File: config.mk
export PLATFORM = asap7
export DESIGN_NAME = forex_update_ctrl
export DESIGN_NICKNAME = d
export VERILOG_FILES = /design/src/rtl/forex_update_ctrl.sv
export SDC_FILE = /design/constraint.sdc
export NUM_CORES = 1
export LEC_CHECK = 0
export ABC_AREA = 1
export BUFFER_PORTS_ARGS = -buffer_cell BUFx4_ASAP7_75t_R
export CORE_UTILIZATION = 40
export CORNER = BC
export DETAILED_ROUTE_END_ITERATION = 6
export PLACE_DENSITY = 0.63
export SLEW_MARGIN = 20
export SYNTH_ARGS = -nofsm -noshare
export SYNTH_HDL_FRONTEND = slang
export SYNTH_SLANG_ARGS = --single-unit
File: constraint.sdc
# times in ps, capacitances in fF
create_clock -name clk -period 250 [get_ports clk]
set_input_delay 25 -clock clk [delete_from_list [all_inputs] [get_ports clk]]
set_output_delay 25 -clock clk [all_outputs]
set_load 5 [all_outputs]
File: src/rtl/forex_update_ctrl.sv
// Avalon-MM front end that queues edge updates, drains them to the graph container and tracks runs.
// Optional FOREX_AUTORUN_EN: every accepted WEIGHT push also acts as a run request.
`timescale 1ns/1ps
module forex_update_ctrl #(
   parameter int unsigned PRED_W     = 4,
   parameter int unsigned WEIGHT_W   = 32,
   parameter int unsigned FIFO_DEPTH = 8
) (
   input  logic                clk,
   input  logic                reset,
   input  logic                chipselect,
   input  logic                write,
   input  logic                read,
   input  logic [2:0]          address,
   input  logic [31:0]         writedata,
   output logic [31:0]         readdata,
   output logic                irq,
   output logic                upd_valid,
   output logic [PRED_W-1:0]   upd_src,
   output logic [PRED_W-1:0]   upd_dst,
   output logic [WEIGHT_W-1:0] upd_weight,
   input  logic                upd_ready,
   output logic                cont_start,
   input  logic                cont_done
);
   localparam int unsigned AW = $clog2(FIFO_DEPTH);
   localparam int unsigned CW = AW + 1;
   localparam int unsigned EW = 2*PRED_W + WEIGHT_W;

   typedef enum logic [1:0] {S_IDLE, S_DRAIN, S_START, S_RUN} state_t;

   state_t              state;
   logic [EW-1:0]       mem [FIFO_DEPTH];
   logic [AW-1:0]       wr_ptr, rd_ptr;
   logic [CW-1:0]       count;
   logic [PRED_W-1:0]   src_q, dst_q;
   logic [15:0]         runs;
   logic                done, ovf, pend, irq_en;
   logic [EW-1:0]       head;

   logic wr_en, edge_wr, wgt_wr, ctrl_wr, full, pop, push_ok, push_drop, run_req, clear_req;

   assign wr_en     = chipselect & write;
   assign edge_wr   = wr_en && (address == 3'd0);
   assign wgt_wr    = wr_en && (address == 3'd1);
   assign ctrl_wr   = wr_en && (address == 3'd2);
   assign full      = (count == CW'(FIFO_DEPTH));
   assign pop       = upd_valid & upd_ready;
   // A push into a full FIFO still fits when the head leaves on the same edge.
   assign push_ok   = wgt_wr && (!full || pop);
   assign push_drop = wgt_wr && full && !pop;
   assign clear_req = ctrl_wr & writedata[1];
`ifdef FOREX_AUTORUN_EN
   assign run_req   = (ctrl_wr & writedata[0]) | push_ok;
`else
   assign run_req   = ctrl_wr & writedata[0];
`endif

   assign head       = mem[rd_ptr];
   assign upd_valid  = (state == S_DRAIN) && (count != '0);
   assign upd_src    = upd_valid ? head[EW-1 -: PRED_W] : '0;
   assign upd_dst    = upd_valid ? head[WEIGHT_W +: PRED_W] : '0;
   assign upd_weight = upd_valid ? head[WEIGHT_W-1:0] : '0;
   assign cont_start = (state == S_START);
   assign irq        = done & irq_en;

   // FIFO storage needs no reset; emptiness is tracked by the pointers and count.
   always_ff @(posedge clk) begin
      if (push_ok) mem[wr_ptr] <= {src_q, dst_q, writedata[WEIGHT_W-1:0]};
   end

   always_ff @(posedge clk or negedge reset) begin
      if (!reset) begin
         wr_ptr <= '0;
         rd_ptr <= '0;
         count  <= '0;
      end else begin
         if (push_ok) wr_ptr <= wr_ptr + AW'(1);
         if (pop)     rd_ptr <= rd_ptr + AW'(1);
         case ({push_ok, pop})
            2'b10:   count <= count + CW'(1);
            2'b01:   count <= count - CW'(1);
            default: count <= count;
         endcase
      end
   end

   // Control FSM with staging, sticky flags and run counter.
   always_ff @(posedge clk or negedge reset) begin
      if (!reset) begin
         state  <= S_IDLE;
         src_q  <= '0;
         dst_q  <= '0;
         runs   <= '0;
         done   <= 1'b0;
         ovf    <= 1'b0;
         pend   <= 1'b0;
         irq_en <= 1'b0;
      end else begin
         if (edge_wr) begin
            src_q <= writedata[2*PRED_W-1:PRED_W];
            dst_q <= writedata[PRED_W-1:0];
         end
         if (ctrl_wr)   irq_en <= writedata[2];
         if (clear_req) begin
            done <= 1'b0;
            ovf  <= 1'b0;
         end
         if (push_drop) ovf <= 1'b1;
         if (run_req && state != S_IDLE) pend <= 1'b1;
         case (state)
            S_IDLE: if (run_req || pend) begin
               state <= S_DRAIN;
               pend  <= 1'b0;
            end
            S_DRAIN: if (count == '0) state <= S_START;
            S_START: state <= S_RUN;
            S_RUN: if (cont_done) begin
               done  <= 1'b1;
               runs  <= runs + 16'd1;
               state <= S_IDLE;
            end
            default: state <= S_IDLE;
         endcase
      end
   end

   always_ff @(posedge clk or negedge reset) begin
      if (!reset) begin
         readdata <= '0;
      end else if (chipselect && read) begin
         case (address)
            3'd3:    readdata <= {16'd0, 8'(count), 4'd0, pend, ovf, done, (state != S_IDLE)};
            3'd4:    readdata <= {16'd0, runs};
            default: readdata <= '0;
         endcase
      end
   end
endmodule
# == Yosys cells after proc, flatten, opt, wreduce, memory -nomap -nowiden ==
# Memories as Yosys holds them, arrays and structs flattened.
# Cells that the tools add are included.
# totals
reg_bits,72
latch_bits,0
mem_bits_rw,320
romBits,0
in_bits,42
out_inout_bits,75
word_cells,77
memories,1
# op_classes
add_sub_neg,5
mul,0
n_div,0
magnitude_cmp,0
eq_ne,13
shift,0
muxes,19
n_bitwise,5
n_reduce_logical,22
# mem_list
memory,words,width,read_ports,rd_clocked_by_memory_dff,write_ports,line,source
mem,8,40,1,0,1,33,logic [EW-1:0] mem [FIFO_DEPTH];
# ops
op,n
32-bit 2-to-1 mux,1
16-bit one-hot mux with 2 select lines,1
16-bit by 1-bit adder with 16-bit output (second input constant),1
1-bit 2-to-1 mux,10
1-bit logical AND,9
4-bit 2-to-1 mux,2
2-bit one-hot mux with 4 select lines,1
4-bit one-hot mux with 2 select lines,1
3-bit by 1-bit adder with 3-bit output (second input constant),2
2-bit == test (second input constant),3
3-bit by 2-bit == test with 1-bit output (second input constant),2
2-bit 2-to-1 mux,3
2-bit nonzero test,3
1-bit AND,5
4-bit by 1-bit adder with 4-bit output (second input constant),1
2-bit by 1-bit == test with 1-bit output (second input constant),2
4-bit == test (second input constant),1
4-bit zero test,1
2-bit != test (second input constant),2
4-bit nonzero test,1
4-bit by 1-bit subtractor with 4-bit output (second input constant),1
3-bit by 1-bit == test with 1-bit output (second input constant),1
3-bit == test (second input constant),1
3-bit zero test,1
6 further kinds,8

# == Longest topological paths before layout ==
# Gate-level depths: netlist (run 1).
# depth
depth_word,7
mapped_depth,12
ltp_nobuf,12

# == Worst setup path before layout (run 1) ==
# Ideal clock, no wire load.
# synth_timing
path_kind,reg-to-reg
startpoint,reg state[1]
endpoint,mem mem[1][10] (netlist name)
setup_time_ps,15.1
t_arrival_ps,237.6
t_required_ps,234.9
path_slack_ps,-2.6
stages_incl_launch_ff,11
path_buffers,1
period_less_slack_ps,252.6
path_cell_list,DFFASRHQNx1 -> INVx2 -> NOR2x1 -> INVx1 -> AOI21x1 -> AOI21x1 -> NOR2x2 -> NAND2x1 -> BUFx2 -> NAND2x1 -> OA21x2
# synth_via
elab_chain_cells,7
# synth_rtl
element,line,source
"start, declared",32,state_t state;
"start signal, assigned",91,state <= S_IDLE;
"start signal, assigned",113,state <= S_DRAIN;
"start signal, assigned",116,S_DRAIN: if (count == '0) state <= S_START;
2-bit by 1-bit == test with 1-bit output,60,assign upd_valid = (state == S_DRAIN) && (count != '0);
1-bit logical AND,60,
1-bit AND,48,assign pop = upd_valid & upd_ready;
1-bit logical OR,50,assign push_ok = wgt_wr && (!full || pop);
1-bit logical AND,50,
1-bit 2-to-1 mux,69,"if (push_ok) mem[wr_ptr] <= {src_q, dst_q, writedata[WEIGHT_W-1:0]};"
1-bit 2-to-1 mux (not written as such),69,
"end, declared",33,
# No other way between the ends.

# == Worst setup path in the final report (run 1) ==
# layout_timing
startpoint,reg rd_ptr[0]
endpoint,out upd_weight[31]
# layout_via
elab_chain_cells,2
# layout_rtl
element,line,source
"start, declared",34,"logic [AW-1:0] wr_ptr, rd_ptr;"
"start signal, assigned",79,if (pop) rd_ptr <= rd_ptr + AW'(1);
memory 8 x 40 bit,-,
32-bit 2-to-1 mux,63,assign upd_weight = upd_valid ? head[WEIGHT_W-1:0] : '0;
"end, declared",21,"output logic [WEIGHT_W-1:0] upd_weight,"
# No other way between the ends.

==> impl_metrics.json, run 1 <==
{
  "outcome": "complete, but fails checks",
  "violations": "negative setup slack",
  "crit_arrival_ps": 278,
  "maxSlewViolCount": 0,
  "n_fill_cell": 3113,
  "hpwl_um": 3707,
  "path_cells": "BUFx3, BUFx6f, AO21x1, AOI21x1, OA21x2, OA21x2, BUFx4f",
  "ios": 117,
  "fin_crit_sh": 1.213,
  "synth.largest_area_cell": "DFFHQNx1",
  "fin_cells": 2610,
  "cts_tree": "done",
  "setup_tns_ps": -6580,
  "endpoint_kind": "output pin",
  "dr.max_layer_used": "M5",
  "syn_inst": 1995,
  "final.setup_skew_ps": 11.61,
  "ys_ff_latch": 376,
  "wl_m3_um": 3243,
  "chipHeight_um": 27.55,
  "fp-row-count": 94,
  "layout_setup_ws_ps": -53.17,
  "m2Wirelength_um": 2577,
  "worst_pin_slew_ps": 206.7,
  "post-synth-top-count-cell": "DFFHQNx1",
  "avgSynthCellArea_um2": 0.1309,
  "rsz0062_at_grt": "yes",
  "drive_gt1_frac": 0.3433,
  "core_area_um2": 646.9,
  "place_ws_ps": -5.845,
  "cts_root_buf": "BUFx8",
  "ys_warn_count": 1,
  "crit_slowest_cell": "DFFASRHQNx1",
  "critPathRequiredTime_ps": 225,
  "post-place-cells": 2331,
  "initial_core_util": 0.4036,
  "clk_path_buf_depth": 3,
  "ant_nets": 0,
  "fin_crit_ps": 303.2,
  "worstPathMaxFanout": 40,
  "cts_buffers": 21,
  "ys.flop_type": "DFFHQNx1",
  "p_per_area_mw_per_mm2": 29140,
  "synth.area.top_cells": "DFFHQNx1, OAI21x1, NAND2x1",
  "max_stage_delay_ps": 49,
  "grt_start_max_net_pins": 57,
  "fmax_mhz": 3298,
  "start_kind": "register",
  "areaGrowthSynthToFinish_pct": 26.64,
  "relSlewSlack": 0.3542,
  "cts.sinks": 376,
  "drc": 0,
  "synth-async-reset-ratio": 0.1489,
  "place_congestion": 0.5484,
  "grt_overflow": 0,
  "grt_pass1_vias": 16440,
  "path_clk_slew_ps": 21,
  "synth_compound_gate_area_share": 0.2900,
  "synth_xor_area_frac": 0.01044,
  "synth.distinct_cells": 34,
  "synth_comb_area_leader": "compound AO/OA/AOI/OAI gates",
  "cp_common_cell": "OA21x2",
  "ir_drop_mv": 11.57,
  "grt.total_usage": 0.09041,
  "insertion_delay_ps": 74,
  "dr_wl_m4_um": 570,
  "synthSimpleGateAreaFrac": 0.1626,
  "cap_violations": 0,
  "critPathKind": "reg2out",
  "yosysSeqAreaShare": 0.4388,
  "cts.htree.levels": 1,
  "total_power_mw": 9.632,
  "die_w_um": 27.55,
  "finalSetupViolCount": 358,
  "drt_iter0_drc": 395,
  "drt_wl_total_um": 6496,
  "syn_area_um2": 261.1,
  "yosys-top-cells-count": "DFFHQNx1, INVx1, NAND2x1",
  "numPortBuffers": 100,
  "num_antenna_cells": 0,
  "drtPass1Iterations": 4,
  "synth_fa_ha_area_frac": 0.0007819,
  "routedWlPerCell_um": 2.489,
  "grt_pass1_wl_um": 8897,
  "hold_path_class": "in2reg",
  "vias": 18970,
  "synth_top_area_share": 0.3574,
  "vias_per_cell": 7.269,
  "nets": 2402,
  "hold_viol": 0,
  "fp.dieArea_um2": 758.8,
  "p_leak_nw": 242.4
}
-- area by class of cell --
cell class              count  area [µm²]  area share
flip-flops and latches    376       114.5      0.3465
repair inverters            1     0.07290   0.0002205
clock buffers              32       8.938     0.02703
inverters                 316       13.94     0.04216
multi-input cells        1149       128.6      0.3891
well taps                 236       6.882     0.02082
clock inverters             6      0.5686    0.001720
repair buffers            422       53.89      0.1630
tie cells                  72       3.149    0.009526
-- report_power, final --
part           total (mW)  internal [mW]  switching (mW)
combinational        4.45           2.18            2.27
clock                1.87           1.02           0.849
sequential           3.30           2.96           0.345
-- metrics by stage --
step	utilization	area, µm²	hold WS [ps]
floorplan	-	264.3	8.097
global placement	0.4331	280.2	34.17
detailed placement	0.4331	280.2	34.50
CTS	0.4752	307.4	0.1914
global route	0.5111	330.6	0.9564
finish	0.5111	330.6	2.799
-- cell families (layout without fill, tap and decap cells) --
family,count (synthesis),after routing
AOI/OAI and AO/OA,692,692
buffers and inverters,469,777
and+or+nand+nor,438,439
DFF,376,376
xor gates and xnor gates,17,17
other,2,72
adders and majority gates,1,1
-- path summary, 6_finish.rpt --
path | from | endpoint | slack (ps) | cells past startpoint
setup / recovery | rd_ptr[0] | upd_weight[31] | -53 | 7
hold / removal | writedata[19] | mem[4][19] | 3 | 5
setup reg to reg | state[1] | mem[5][33] | -33 | 14
hold reg to reg | mem[0][21] | mem[0][21] | 34 | 1
max in group asynchronous | reset | wr_ptr[1] | 181 | 3
min in group asynchronous | reset | readdata[4] | 13 | 3
-- critical path: cells and delay by family (launching register included) --
family / cells / cell delay, ps
DFF: 1 / 49
buffers and inverters: 3 / 57
AOI/OAI and AO/OA: 4 / 77
-- placed cells by master (no fill, tap or decap), types with 4 or more instances in the layout --
cell type    Yosys  layout
NOR3x1           5       4
BUFx12f          0      53
DFFHQNx1       320     320
INVx1          314     312
OAI21x1        188     188
BUFx16f          0      21
NAND3x1         43      41
NOR2x2           1      24
BUFx3           18      71
INVx3            0       5
OA21x2         189     189
AO221x1         80      80
NAND2x2          5     102
NAND2x1        243     147
AO21x1         164     164
BUFx24           0       5
BUFx6f           0     114
TIEHIx1          1      56
AND3x1          19      19
BUFx4            1      66
AO22x1           8       8
NOR2x1         102      79
DFFASRHQNx1     56      56
BUFx2          133     101
TIELOx1          1      16
AOI21x1         61      61
XOR2x2          17      17
BUFx4f           0      18
AND2x2          13      12
-- state kept, by name (all words and copies together) (netlist names) --
| register | flops |
|---|---|
| mem | 320 |
| readdata | 16 |
| runs | 16 |
| count | 4 |
| dst_q | 4 |
| src_q | 4 |
| rd_ptr | 3 |
| wr_ptr | 3 |
| state | 2 |
| done | 1 |
| irq_en | 1 |
| ovf | 1 |
| pend | 1 |
-- layer usage --
| layer | GRT usage | vias up |
|---|---|---|
| M1 | - | 7118 |
| M2 | 0.2240 | 10740 |
| M3 | 0.1882 | 1018 |
| M4 | 0.01449 | 91 |
| M5 | 0.01148 | 0 |
| M6 | 0 | 0 |
| M7 | 0 | - |
-- repair_timing --
action / in CTS / in global routing
resized for setup: 155 / 278
setup buffers: 35 / 64
setup endpoints to repair: 100 / 340
endpoints found under the hold margin: 286 / 0
hold buffers: 100 / 0
cloned: 9 / 36
pin swaps: 16 / 26
(Power assumes the default switching activity.)
==> run 2: changes to the inputs <==
Settings changed: CELL_PAD_IN_SITES_DETAIL_PLACEMENT from default to 1, CELL_PAD_IN_SITES_GLOBAL_PLACEMENT from default to 1, PLACE_DENSITY 0.63 to 0.74, SKIP_LAST_GASP from default to 1.
==> impl_metrics.json, run 2 (synthesized netlist as in run 1, its figures left out) <==
{
  "outcome": "complete, but fails checks",
  "violations": "negative setup slack",
  "ant_nets": 0,
  "fin_crit_sh": 1.233,
  "cts_buffers": 21,
  "grt_start_max_net_pins": 57,
  "die_w_um": 27.55,
  "chipHeight_um": 27.55,
  "critPathRequiredTime_ps": 225,
  "ios": 117,
  "hold_viol": 0,
  "drive_gt1_frac": 0.3771,
  "worstPathMaxFanout": 35,
  "insertion_delay_ps": 71,
  "drt_iter0_drc": 411,
  "num_antenna_cells": 0,
  "worst_pin_slew_ps": 205.6,
  "p_int_mw": 6.318,
  "cts_root_buf": "BUFx8",
  "grt_overflow": 0,
  "fin_cells": 2649,
  "initial_core_util": 0.4036,
  "regMostFlops": "mem",
  "vias": 20350,
  "routedWlPerCell_um": 2.996,
  "p_per_area_mw_per_mm2": 29290,
  "hold_path_class": "in2reg",
  "fp.dieArea_um2": 758.8,
  "cap_violations": 0,
  "nets": 2442,
  "place_congestion": 0.5480,
  "endpoint_kind": "output pin",
  "largest_reg_flops": 320,
  "layout_setup_ws_ps": -58.27,
  "power.switching_mw": 3.704,
  "areaGrowthSynthToFinish_pct": 31.06,
  "numPortBuffers": 100,
  "rsz0062_at_grt": "yes",
  "setup_tns_ps": -8506,
  "grt_pass1_wl_um": 10400,
  "path_clk_slew_ps": 17,
  "cts.sinks": 376,
  "maxSlewViolCount": 0,
  "post-place-cells": 2322,
  "finalSetupViolCount": 362,
  "crit_arrival_ps": 283,
  "p_sw_frac": 0.3696,
  "fmax_mhz": 3244,
  "core_area_um2": 646.9,
  "pwr-share-seq": 0.330,
  "relSlewSlack": 0.3575,
  "grt_pass1_vias": 18190,
  "fin_crit_ps": 308.3,
  "hpwl_um": 3932,
  "final_cell_mix": "DFFHQNx1, INVx1, OA21x2",
  "cts.htree.levels": 1,
  "final.setup_skew_ps": 8.439,
  "drtPass1Iterations": 4,
  "drc": 0,
  "start_kind": "register",
  "grt.total_usage": 0.1079,
  "cts_tree": "done",
  "clk_path_buf_depth": 3,
  "largestRegisters": "mem (320), readdata (16), runs (16)",
  "p_leak_nw": 257.0,
  "fp-row-count": 94,
  "drt_wl_total_um": 7937,
  "ir_drop_mv": 11.09,
  "comb_power_share": 0.492,
  "critPathKind": "reg2out",
  "clkPwrFrac": 0.178,
  "vias_per_cell": 7.682,
  "layout_commonest_cell": "DFFHQNx1"
}
## run 2: final timing paths
kind | from | endpoint | slack, ps | depth (start not counted)
min in group asynchronous | reset | readdata[13] | 17 | 3
max reg2reg | state[1] | mem[2][25] | -36 | 16
max in group asynchronous | reset | wr_ptr[0] | 181 | 3
max | rd_ptr[1] | upd_weight[11] | -58 | 8
min reg2reg | mem[0][19] | mem[0][19] | 35 | 1
min | writedata[1] | dst_q[1] | 3 | 4
## run 2: what timing repair did
action                                  4_1_cts  5_1_grt
setup buffers                                75       58
endpoints found under the setup margin      213      363
cloned                                       42       37
pin swaps                                    27      110
gates resized for setup                     205      385
endpoints found under the hold margin       279        6
hold buffers                                 89        3
## run 2: stage by stage
step / util / power [mW] / hold slack (ps) / worst slack [ps] / cell area (µm²)
CTS: 0.4872 / 9.455 / 0.3295 / -47.15 / 315.1
global placement: 0.4307 / 7.280 / 34.52 / -13.78 / 278.6
detailed placement: 0.4307 / 7.314 / 35.03 / -18.05 / 278.6
floorplan: - / 6.429 / 8.097 / -2.200 / 264.3
finish: 0.5289 / 10.02 / 2.679 / -58.27 / 342.1
global route: 0.5289 / 10.23 / 0.5432 / -59.16 / 342.1
## run 2: cell type report
| type | count | area (µm²) |
|---|---|---|
| Sequential cell | 376 | 114.5 |
| Clock inverter | 5 | 0.4082 |
| Clock buffer | 32 | 8.354 |
| Timing Repair inverter | 1 | 0.08748 |
| Inverter | 316 | 14.01 |
| Tie cell | 72 | 3.149 |
| Timing Repair Buffer | 460 | 61.43 |
| Multi-Input combinational cell | 1151 | 133.3 |
| Tap cell | 236 | 6.882 |
| Fill cell | 3995 | 304.8 |
## run 2: worst max-delay path, cell delays in order (launching register included)
cell	delay (ps)
DFFASRHQNx1	43
BUFx6f	17
INVx2	10
BUFx12f	15
AO21x1	31
AOI21x1	10
OA21x2	16
OA21x2	18
BUFx6f	14
## run 2: power by group through the flow
stage          Combinational [mW]  Clock [mW]  Sequential, mW
2_1_floorplan                3.14           0            3.29
3_3_place_gp                 3.91           0            3.37
3_5_place_dp                 3.94           0            3.37
4_1_cts                      4.39        1.78            3.29
5_1_grt                      5.06        1.84            3.32
6_report                     4.94        1.78            3.30
## run 2: per-layer routing
layer  wire length (µm)  vias up  share of wire  global-route usage
M4                  841      160           0.11             0.01606
M2                 2777    11670           0.35              0.2539
M5                  183        2          0.023             0.01583
M7                    0        -              0                   0
M3                 4134     1329           0.52              0.2351
M6                    1        0        0.00013                   0
M1                    -     7188              -                   -
==> run 3: changes to the inputs <==
==> constraint.sdc (replaced) <==
# times in ps, capacitances in fF
create_clock -name clk -period 250 [get_ports clk]
set_input_delay 25 -clock clk [delete_from_list [all_inputs] [get_ports clk]]
set_output_delay 25 -clock clk [all_outputs]
set_load 0.5 [all_outputs]
==> impl_metrics.json, run 3 (synthesized netlist as in run 1, its figures left out) <==
{
  "drt_iter0_drc": 435,
  "cp_common_cell": "OA21x2",
  "cts_tree": "done",
  "num_antenna_cells": 0,
  "endpoint_kind": "output pin",
  "n_fill_cell": 4134,
  "drc": 0,
  "insertion_delay_ps": 73,
  "grt_start_max_net_pins": 57,
  "vias": 19980,
  "violations": "negative setup slack",
  "cts_buffers": 22,
  "grt_pass1_vias": 17340,
  "worstPathMaxFanout": 53,
  "finalSetupViolCount": 363,
  "maxSlewViolCount": 0,
  "ir_drop_mv": 10.97,
  "fmax_mhz": 3355,
  "regArea_um2": 114.5,
  "drtPass1Iterations": 4,
  "vias_per_cell": 7.465,
  "place_congestion": 0.5610,
  "crit_slowest_cell": "DFFASRHQNx1",
  "cap_violations": 0,
  "crit_arrival_ps": 273,
  "relSlewSlack": 0.3757,
  "multi_input_area_um2": 127.2,
  "cts.sinks": 376,
  "cts_root_buf": "BUFx8",
  "rsz0062_at_grt": "yes",
  "routedWlPerCell_um": 2.764,
  "numPortBuffers": 100,
  "layout_setup_ws_ps": -48.10,
  "hold_viol": 0,
  "fp.dieArea_um2": 758.8,
  "drive_gt1_frac": 0.3451,
  "critPathBufInv": 3,
  "fp-row-count": 94,
  "outcome": "complete, but fails checks",
  "crit_family": "compound AO/OA/AOI/OAI gates",
  "ant_nets": 0,
  "clk_path_buf_depth": 3,
  "final.setup_skew_ps": 7.778,
  "grt.total_usage": 0.09790,
  "path_clk_slew_ps": 15,
  "layout_commonest_cell": "DFFHQNx1",
  "critPathKind": "reg2out",
  "p_leak_nw": 238.2,
  "largest_reg_flops": 320,
  "path_cells": "BUFx3, BUFx10, AO21x1, AOI21x1, OA21x2, OA21x2, BUFx4",
  "ios": 117,
  "setup_tns_ps": -8075,
  "fin_hold_ws_ps": 3.081,
  "areaGrowthSynthToFinish_pct": 27.04,
  "wl_m3_um": 3842,
  "core_area_um2": 646.9,
  "cts.htree.levels": 1,
  "regMostFlops": "mem",
  "dpl_cell_area_um2": 278.5,
  "chipHeight_um": 27.55,
  "power.switching_mw": 3.310,
  "grt_overflow": 0,
  "final_cell_mix": "DFFHQNx1, INVx1, OA21x2",
  "pwr-share-seq": 0.347,
  "m2Wirelength_um": 2739,
  "max_stage_delay_ps": 45,
  "hpwl_um": 3960,
  "fin_crit_sh": 1.192,
  "hold_path_class": "in2reg",
  "final_area_um2": 331.7,
  "initial_core_util": 0.4036,
  "drt_wl_total_um": 7397,
  "nets": 2468,
  "fin_crit_ps": 298.1,
  "die_w_um": 27.55,
  "dr_wl_m4_um": 675,
  "worst_pin_slew_ps": 199.8,
  "largestRegisters": "mem (320), readdata (16), runs (16)",
  "grt_pass1_wl_um": 9570,
  "p_per_area_mw_per_mm2": 28600,
  "p_int_mw": 6.175,
  "comb_power_share": 0.460,
  "start_kind": "register",
  "p_sw_frac": 0.3490,
  "critPathRequiredTime_ps": 225,
  "total_power_mw": 9.485,
  "clkPwrFrac": 0.193
}
==> run 3: cell count changes in the layout (fill, tap and decap cells not counted), moves of 9 or more <==
cell,previous run,this run
NOR2x2,26,17
BUFx2,96,113
NAND2x2,143,71
BUFx4,66,76
NAND2x1,106,180
NOR2x1,79,89
NAND3x2,16,3
BUFx12f,71,42
BUFx6f,132,108
NAND3x1,27,40
BUFx3,78,125
==> run 3: layout make-up <==
class / instances / area share
Tie cell: 72 / 0.009496
Inverter: 316 / 0.04212
Clock buffer: 33 / 0.02537
Multi-Input combinational cell: 1154 / 0.3834
Timing Repair Buffer: 483 / 0.1707
Sequential cell: 376 / 0.3454
Clock inverter: 6 / 0.002814
Tap cell: 236 / 0.02075
==> run 3: metrics by stage <==
stage / instances / util / setup slack, ps
floorplan: 2065 / - / -2.200
global placement: 2324 / 0.4305 / -9.916
global route: 2676 / 0.5127 / -52.92
CTS: 2493 / 0.4648 / -37.79
detailed placement: 2324 / 0.4305 / -9.765
finish: 2676 / 0.5127 / -48.10
==> run 3: final timing paths <==
path,endpoint,start,depth (start not counted),slack [ps]
setup / recovery,upd_weight[23],rd_ptr[0],7,-48
hold / removal,pend,address[0],4,3
setup reg to reg,mem[1][8],count[1],11,-39
hold reg to reg,mem[0][12],mem[0][12],1,35
max in group asynchronous,rd_ptr[1],reset,3,185
min in group asynchronous,readdata[13],reset,3,14
==> run 3: worst register-to-register path, delay by kind of cell (launching register included) <==
| family | cells | stage delay, ps |
|---|---|---|
| AO/OA/AOI/OAI | 3 | 63 |
| buffers and inverters | 5 | 89 |
| flip-flops | 1 | 46 |
| AND/OR/NAND/NOR | 3 | 79 |
==> run 3: repair_timing <==
item,in CTS,in global routing
setup buffers,12,138
gates cloned,17,45
endpoints found under the hold margin,288,4
pin swaps,55,69
setup endpoints to repair,252,337
resized for setup,98,269
hold buffers,101,3
==> run 3: power by group through the flow <==
stage / Combinational, mW / Sequential, mW / Clock (mW)
after global routing: 4.50 / 3.31 / 1.91
after CTS: 4.11 / 3.29 / 1.84
final: 4.36 / 3.29 / 1.83
after global placement: 3.60 / 3.37 / 0
after floorplan: 2.81 / 3.29 / 0
after detailed placement: 3.62 / 3.37 / 0
==> run 3: per-layer routing <==
| metal | vias to the layer above | part of all wire | global-route usage |
|---|---|---|---|
| M1 | 7254 | - | - |
| M2 | 11470 | 0.37 | 0.2351 |
| M3 | 1126 | 0.52 | 0.2104 |
| M4 | 120 | 0.091 | 0.01368 |
| M5 | 5 | 0.018 | 0.01405 |
| M6 | 2 | 0.00041 | 0 |
| M7 | - | 0.00054 | 0 |
